## src/rtl/fda_pkg.sv

```systemverilog
// Shared definitions for the capture packetizer.
//   SYNC0/SYNC1 : packet header bytes
//   state_t     : packetizer FSM state encoding
package fda_pkg;

    localparam logic [7:0] SYNC0 = 8'hA5;
    localparam logic [7:0] SYNC1 = 8'h5A;

    typedef enum logic [3:0] {
        S_IDLE    = 4'd0,
        S_SYNC0   = 4'd1,
        S_SYNC1   = 4'd2,
        S_REQ     = 4'd3,
        S_WAITV   = 4'd4,
        S_SEND_HI = 4'd5,
        S_SEND_LO = 4'd6,
        S_CNT_HI  = 4'd7,
        S_CNT_LO  = 4'd8,
        S_CSUM    = 4'd9
    } state_t;

endpackage

```

## src/rtl/capture_packetizer_if.sv

```systemverilog
// Bus between the packetizer, the capture buffer and the byte transmitter.
//   Capture side : dataReadyToRead, dataEmpty, dataValid, dataIn (to packetizer);
//                  dataRead, readyToTransmit, abortFlag (from packetizer)
//   Transmit side: txBusy (to packetizer); txByte, txStrobe (from packetizer)
// master = packetizer, slave = capture buffer / transmitter environment.
interface capture_packetizer_if;

    logic        dataReadyToRead;
    logic        dataEmpty;
    logic        dataValid;
    logic [15:0] dataIn;
    logic        dataRead;
    logic        readyToTransmit;
    logic        abortFlag;
    logic        txBusy;
    logic [7:0]  txByte;
    logic        txStrobe;

    modport master (
        input  dataReadyToRead, dataEmpty, dataValid, dataIn, txBusy,
        output dataRead, readyToTransmit, abortFlag, txByte, txStrobe
    );

    modport slave (
        output dataReadyToRead, dataEmpty, dataValid, dataIn, txBusy,
        input  dataRead, readyToTransmit, abortFlag, txByte, txStrobe
    );

endinterface

```

## src/rtl/capture_packetizer_byte_tx_handshake.sv

```systemverilog
// Byte-load handshake towards a UART/FTDI style transmitter.
//   clk, rst  : clock, synchronous active-high reset
//   load      : a byte is waiting to be sent
//   byteIn    : the byte to send
//   txBusy    : transmitter busy (rises the cycle after txStrobe)
//   txByte    : registered byte, stable while txStrobe is high
//   txStrobe  : one-cycle load pulse
//   accepted  : high on the strobe cycle; the caller advances on it
module byte_tx_handshake (
    input  logic       clk,
    input  logic       rst,
    input  logic       load,
    input  logic [7:0] byteIn,
    input  logic       txBusy,
    output logic [7:0] txByte,
    output logic       txStrobe,
    output logic       accepted
);

    // Gating on the previous strobe keeps the pulse one cycle wide and
    // covers the cycle before txBusy has had a chance to rise.
    always_ff @(posedge clk) begin
        if (rst) begin
            txStrobe <= 1'b0;
            txByte   <= 8'h00;
        end else if (load && !txBusy && !txStrobe) begin
            txStrobe <= 1'b1;
            txByte   <= byteIn;
        end else begin
            txStrobe <= 1'b0;
        end
    end

    assign accepted = txStrobe;

endmodule

```

## src/rtl/capture_packetizer.sv

```systemverilog
// Drains 16-bit words from the capture buffer into a byte transmitter as
// packets: A5 5A, word bytes (MSB first), count (2 B, MSB first), checksum.
//   clk, rst : clock, synchronous active-high reset
//   bus      : capture_packetizer_if.master (capture and transmit handshakes)
// Parameters:
//   MAX_WORDS     : packet closes once this many words are sent
//   VALID_TIMEOUT : cycles allowed in WAITV before the packet is aborted
module capture_packetizer
    import fda_pkg::*;
#(
    parameter int MAX_WORDS     = 1024,
    parameter int VALID_TIMEOUT = 16
) (
    input  logic                  clk,
    input  logic                  rst,
    capture_packetizer_if.master  bus
);

    localparam int TW = $clog2(VALID_TIMEOUT) + 1;
    localparam logic [TW-1:0] T_LAST  = TW'(VALID_TIMEOUT - 1);
    localparam logic [15:0]   MAX_CNT = 16'(MAX_WORDS);

    state_t      state, stateNext;
    logic [15:0] wordCount;
    logic [15:0] word;
    logic [7:0]  checksum;
    logic [TW-1:0] timer;
    logic        readyReg;
    logic        abortReg;

    logic        load;
    logic [7:0]  sendByte;
    logic        accepted;
    logic        readReq;

    byte_tx_handshake u_tx (
        .clk      (clk),
        .rst      (rst),
        .load     (load),
        .byteIn   (sendByte),
        .txBusy   (bus.txBusy),
        .txByte   (bus.txByte),
        .txStrobe (bus.txStrobe),
        .accepted (accepted)
    );

    always_ff @(posedge clk) begin
        if (rst) state <= S_IDLE;
        else     state <= stateNext;
    end

    always_comb begin
        stateNext = state;
        load      = 1'b0;
        sendByte  = 8'h00;
        readReq   = 1'b0;
        unique case (state)
            S_IDLE:
                if (bus.dataReadyToRead && !bus.dataEmpty) stateNext = S_SYNC0;
            S_SYNC0: begin
                load = 1'b1; sendByte = SYNC0;
                if (accepted) stateNext = S_SYNC1;
            end
            S_SYNC1: begin
                load = 1'b1; sendByte = SYNC1;
                if (accepted) stateNext = S_REQ;
            end
            S_REQ:
                if (bus.dataEmpty || wordCount == MAX_CNT) begin
                    stateNext = S_CNT_HI;
                end else begin
                    readReq   = 1'b1;
                    stateNext = S_WAITV;
                end
            S_WAITV:
                if (bus.dataValid)        stateNext = S_SEND_HI;
                else if (timer == T_LAST) stateNext = S_CNT_HI;
            S_SEND_HI: begin
                load = 1'b1; sendByte = word[15:8];
                if (accepted) stateNext = S_SEND_LO;
            end
            S_SEND_LO: begin
                load = 1'b1; sendByte = word[7:0];
                if (accepted) stateNext = S_REQ;
            end
            S_CNT_HI: begin
                load = 1'b1; sendByte = wordCount[15:8];
                if (accepted) stateNext = S_CNT_LO;
            end
            S_CNT_LO: begin
                load = 1'b1; sendByte = wordCount[7:0];
                if (accepted) stateNext = S_CSUM;
            end
            S_CSUM: begin
                load = 1'b1; sendByte = checksum;
                if (accepted) stateNext = S_IDLE;
            end
            default: stateNext = S_IDLE;
        endcase
    end

    // Datapath: counter, checksum, word latch, valid timer, status flags.
    always_ff @(posedge clk) begin
        if (rst) begin
            wordCount <= 16'h0000;
            checksum  <= 8'h00;
            word      <= 16'h0000;
            timer     <= '0;
            readyReg  <= 1'b1;
            abortReg  <= 1'b0;
        end else begin
            unique case (state)
                S_IDLE:
                    if (stateNext == S_SYNC0) begin
                        wordCount <= 16'h0000;
                        checksum  <= 8'h00;
                        abortReg  <= 1'b0;
                        readyReg  <= 1'b0;
                    end
                S_REQ:
                    timer <= '0;
                S_WAITV:
                    if (bus.dataValid) begin
                        word     <= bus.dataIn;
                        checksum <= checksum + bus.dataIn[15:8] + bus.dataIn[7:0];
                        if (wordCount != MAX_CNT) wordCount <= wordCount + 16'd1;
                    end else if (timer == T_LAST) begin
                        abortReg <= 1'b1;
                    end else begin
                        timer <= timer + 1'b1;
                    end
                S_CSUM:
                    if (accepted) readyReg <= 1'b1;
                default: ;
            endcase
        end
    end

    // Combinational from REQ: the FSM leaves REQ on the same edge, so the
    // request is exactly one cycle and never overlaps an outstanding read.
    assign bus.dataRead        = readReq;
    assign bus.readyToTransmit = readyReg;
    assign bus.abortFlag       = abortReg;

endmodule
```

## src/flat_wrapper.sv

```systemverilog
// flat-port wrapper written by rule: the top's interface ports become plain ports
module capture_packetizer_flat import fda_pkg::*;
#(
    parameter int MAX_WORDS     = 1024,
    parameter int VALID_TIMEOUT = 16
)
  (clk, rst, bus_dataReadyToRead, bus_dataEmpty, bus_dataValid, bus_dataIn, bus_txBusy, bus_dataRead, bus_readyToTransmit, bus_abortFlag, bus_txByte, bus_txStrobe);
  capture_packetizer_if bus_i ();
  input  logic clk;
  input  logic rst;
  input wire logic [$bits(bus_i.dataReadyToRead)-1:0] bus_dataReadyToRead;
  input wire logic [$bits(bus_i.dataEmpty)-1:0] bus_dataEmpty;
  input wire logic [$bits(bus_i.dataValid)-1:0] bus_dataValid;
  input wire logic [$bits(bus_i.dataIn)-1:0] bus_dataIn;
  input wire logic [$bits(bus_i.txBusy)-1:0] bus_txBusy;
  output wire logic [$bits(bus_i.dataRead)-1:0] bus_dataRead;
  output wire logic [$bits(bus_i.readyToTransmit)-1:0] bus_readyToTransmit;
  output wire logic [$bits(bus_i.abortFlag)-1:0] bus_abortFlag;
  output wire logic [$bits(bus_i.txByte)-1:0] bus_txByte;
  output wire logic [$bits(bus_i.txStrobe)-1:0] bus_txStrobe;
  assign bus_i.dataReadyToRead = bus_dataReadyToRead;
  assign bus_i.dataEmpty = bus_dataEmpty;
  assign bus_i.dataValid = bus_dataValid;
  assign bus_i.dataIn = bus_dataIn;
  assign bus_i.txBusy = bus_txBusy;
  assign bus_dataRead = bus_i.dataRead;
  assign bus_readyToTransmit = bus_i.readyToTransmit;
  assign bus_abortFlag = bus_i.abortFlag;
  assign bus_txByte = bus_i.txByte;
  assign bus_txStrobe = bus_i.txStrobe;
  capture_packetizer #(.MAX_WORDS(MAX_WORDS), .VALID_TIMEOUT(VALID_TIMEOUT)) u_core (.clk(clk), .rst(rst), .bus(bus_i));
endmodule
```

## config.mk

```make
export PLATFORM = ihp-sg13g2
export DESIGN_NAME = capture_packetizer_flat
export DESIGN_NICKNAME = d
export VERILOG_FILES = /design/src/rtl/fda_pkg.sv /design/src/rtl/capture_packetizer_if.sv /design/src/rtl/capture_packetizer_byte_tx_handshake.sv /design/src/rtl/capture_packetizer.sv /design/src/flat_wrapper.sv
export SDC_FILE = /design/constraint.sdc
export NUM_CORES = 1
export LEC_CHECK = 0
export ABC_AREA = 1
export BUFFER_PORTS_ARGS = -buffer_cell sg13g2_buf_2
export CORE_MARGIN = 20
export CORE_UTILIZATION = 60
export DETAILED_ROUTE_END_ITERATION = 7
export PLACE_DENSITY = 0.83
export RECOVER_POWER = 25
export REMOVE_ABC_BUFFERS = 1
export SLEW_MARGIN = 20
export SYNTH_ARGS = -nofsm -noshare
export SYNTH_HDL_FRONTEND = slang
export SYNTH_SLANG_ARGS = --single-unit
export TNS_END_PERCENT = 100
```

## constraint.sdc

```tcl
create_clock -name clk -period 2.6 [get_ports clk]
set_clock_uncertainty 0.2 [all_clocks]
set_input_delay 0.26 -clock clk [delete_from_list [all_inputs] [get_ports clk]]
set_output_delay 0.26 -clock clk [all_outputs]
set_load 0.03 [all_outputs]
```

==> results.json <==
{
  "fmax_mhz": 468.1,
  "cp_data_arrival_time_ns": 2.15,
  "rsz0062_at_grt": "no",
  "clk_latency_ns": 0.33,
  "drt_wl_total_um": 12980,
  "start_kind": "flop",
  "hold_class": "in -> reg",
  "worst_slack_ns": 0.4638,
  "layout-drive-gt1-share": 0.08131,
  "fin_area_sq_um": 7633,
  "synth-seq-cells": 60,
  "layout_min_cycle_time_ns": 2.136,
  "std_cell_rows": 26,
  "antenna_left": 0,
  "area_growth_pct": 23.05,
  "cts_buffer_depth": 2,
  "antenna_found_initial": 0,
  "clk_pin_slew_ns": 0.03,
  "slowest_delay_ns": 0.29,
  "n_tap_cell": 0,
  "finalSetupViolCount": 0,
  "cts_tree": "built",
  "grt_max_degree": 17,
  "worstSetupPathType": "reg -> reg",
  "synth_top_flop_cell": "dfrbpq_1",
  "dp_slack_ns": 0.5197,
  "fin_cells": 578,
  "synthTopCellsByCount": "dfrbpq_1, nand2_1, inv_1, a21oi_1, o21ai_1",
  "cts-root-buf": "buf_4",
  "syn_avg_cell_area_sq_um": 14.03,
  "dieArea_sq_um": 20070,
  "final_core_util": 0.7669,
  "wl_metal4_um": 756,
  "io_pins": 34,
  "vias": 3445,
  "tns_ns": 0,
  "route.metal3.wl_um": 5416,
  "remaining_drc_errors": 0,
  "grt_pass1_wl_um": 20550,
  "leakage_nw": 187.6,
  "globalRoute.totalOverflow": 0,
  "dr.pass1.iters": 4,
  "regToRegSetupSlack_ns": 0.46,
  "synth_top_area_cell": "dfrbpq_1",
  "start_util": 0.6232,
  "required_ns": 2.61,
  "power_density_nw_per_um2": 283.6,
  "end_kind": "flop",
  "wl_per_cell_um": 22.46,
  "ir_worst_vdd_mv": 2.283,
  "whs_ns": -0.002744,
  "dieHeight_um": 141.7,
  "grt_pass1_vias": 3310,
  "drv_slew": 0,
  "hpwl_um": 9814,
  "synth_area_leaders": "dfrbpq_1, a21oi_1, o21ai_1, nand2_1, nor2_1",
  "viasPerCell": 5.960,
  "cpMostUsedCell": "inv_1",
  "grtUsageTotal": 0.09202,
  "gp_congestion": 0.5013,
  "core_sq_um": 9954,
  "cpMaxStageDelayCell": "nor2_1",
  "post_dp_cell_area_sq_um": 6975,
  "drv_fanout": 1,
  "violations": "hold timing, fanout limit",
  "post-route-period-util": 0.8216,
  "syn_inst": 442,
  "postCtsSetupBuffers": 0,
  "hold_violations": 1,
  "metal2_length_um": 6787,
  "layout.nets": 598,
  "numCtsBuffers": 17,
  "p_total_mw": 2.165,
  "synth.distinct_cells": 29,
  "htreeDepth": 4,
  "syn_area_sq_um": 6203,
  "tightest_slew_ns": 0.3800,
  "numClockSinks": 60,
  "yosysWarnings": 1,
  "die_w_um": 141.7,
  "dp_cells": 540,
  "status": "finished, violations left",
  "slew_headroom": 0.8485,
  "crit_chain": "inv_1 -> nor2_1 -> inv_1 -> nor2_1 -> inv_1 -> nand4_1 -> nand2_1 -> inv_1 -> buf_1 -> nand4_1 -> nor2b_1",
  "port_buffers": 33,
  "max-cap-violations": 0,
  "cts_resized": 0,
  "nFillCells": 444,
  "crit_fanout": 8,
  "drt_first_iter_violations": 255,
  "synth_top_cell_area_share": 0.4738,
  "yosysSeqAreaShare": 0.4738,
  "diodes": 0
}
## where the power goes
| part | switching (mW) | internal [mW] |
|---|---|---|
| registers | 0.00783 | 1.27 |
| logic | 0.100 | 0.0590 |
| clock network | 0.264 | 0.467 |
| total | 0.372 | 1.79 |
## final cells by class
| cell class | count | area [sq um] | share of cell area |
|---|---|---|---|
| Clock buffer | 17 | 391.9 | 0.05134 |
| Inverter | 61 | 339.3 | 0.04445 |
| Timing Repair Buffer | 66 | 671.3 | 0.08795 |
| Sequential cell | 60 | 2939 | 0.3851 |
| Multi-Input combinational cell | 310 | 2834 | 0.3713 |
| Tie cell | 60 | 435.5 | 0.05705 |
| Clock inverter | 4 | 21.77 | 0.002852 |
## critical path, delay by kind of cell, from the launching register on
kind          cells  cell delay [ns]
flops             1             0.18
simple gates      6             0.91
buf+inv           5             0.72
## routing by layer
metal	track usage	up-vias	share of wire
Metal1	-	1744	-
Metal2	0.2473	1545	0.52
Metal3	0.1350	152	0.42
Metal4	0.0002366	4	0.058
Metal5	0	-	0.0015
## kinds of logic after synthesis
family / Yosys count / synth area share
compound gates: 121 / 0.1877
xor+xnor: 16 / 0.03744
buf+inv: 71 / 0.06640
flops: 60 / 0.4738
other cells: 1 / 0.001170
simple gates: 173 / 0.2334
## registers in the layout, indices dropped and copies added (netlist names)
signal	cells
u_core.wordCount	16
u_core.word	16
u_core.timer	5
u_core.bus.readyToTransmit	1
u_core.checksum	8
u_core.state	4
u_core.bus.abortFlag	1
u_core.u_tx.txByte	8
u_core.u_tx.accepted	1
## what timing repair did
item,4_1_cts,5_1_grt
endpoints found under the hold margin,18,0
setup endpoints to repair,0,0
hold buffers,17,0
## final timing paths
check,from,end,cells past startpoint
setup / recovery,u_core.state[1],u_core.u_tx.txByte[5],11
hold / removal,bus_dataValid,u_core.bus.abortFlag,4
setup reg to reg,u_core.state[1],u_core.u_tx.txByte[5],11
hold reg to reg,u_core.timer[4],u_core.timer[4],2
## cells in the final DEF, fill, tap and decap left out, types with 17 or more instances in the layout
master / count
inv_1: 63
nand2_1: 61
dfrbpq_1: 60
tiehi: 60
a21oi_1: 53
o21ai_1: 52
nor2_1: 49
buf_1: 28
buf_2: 21
dlygate4sd3_1: 17
Note: power is estimated with default switching activity, not from simulation.
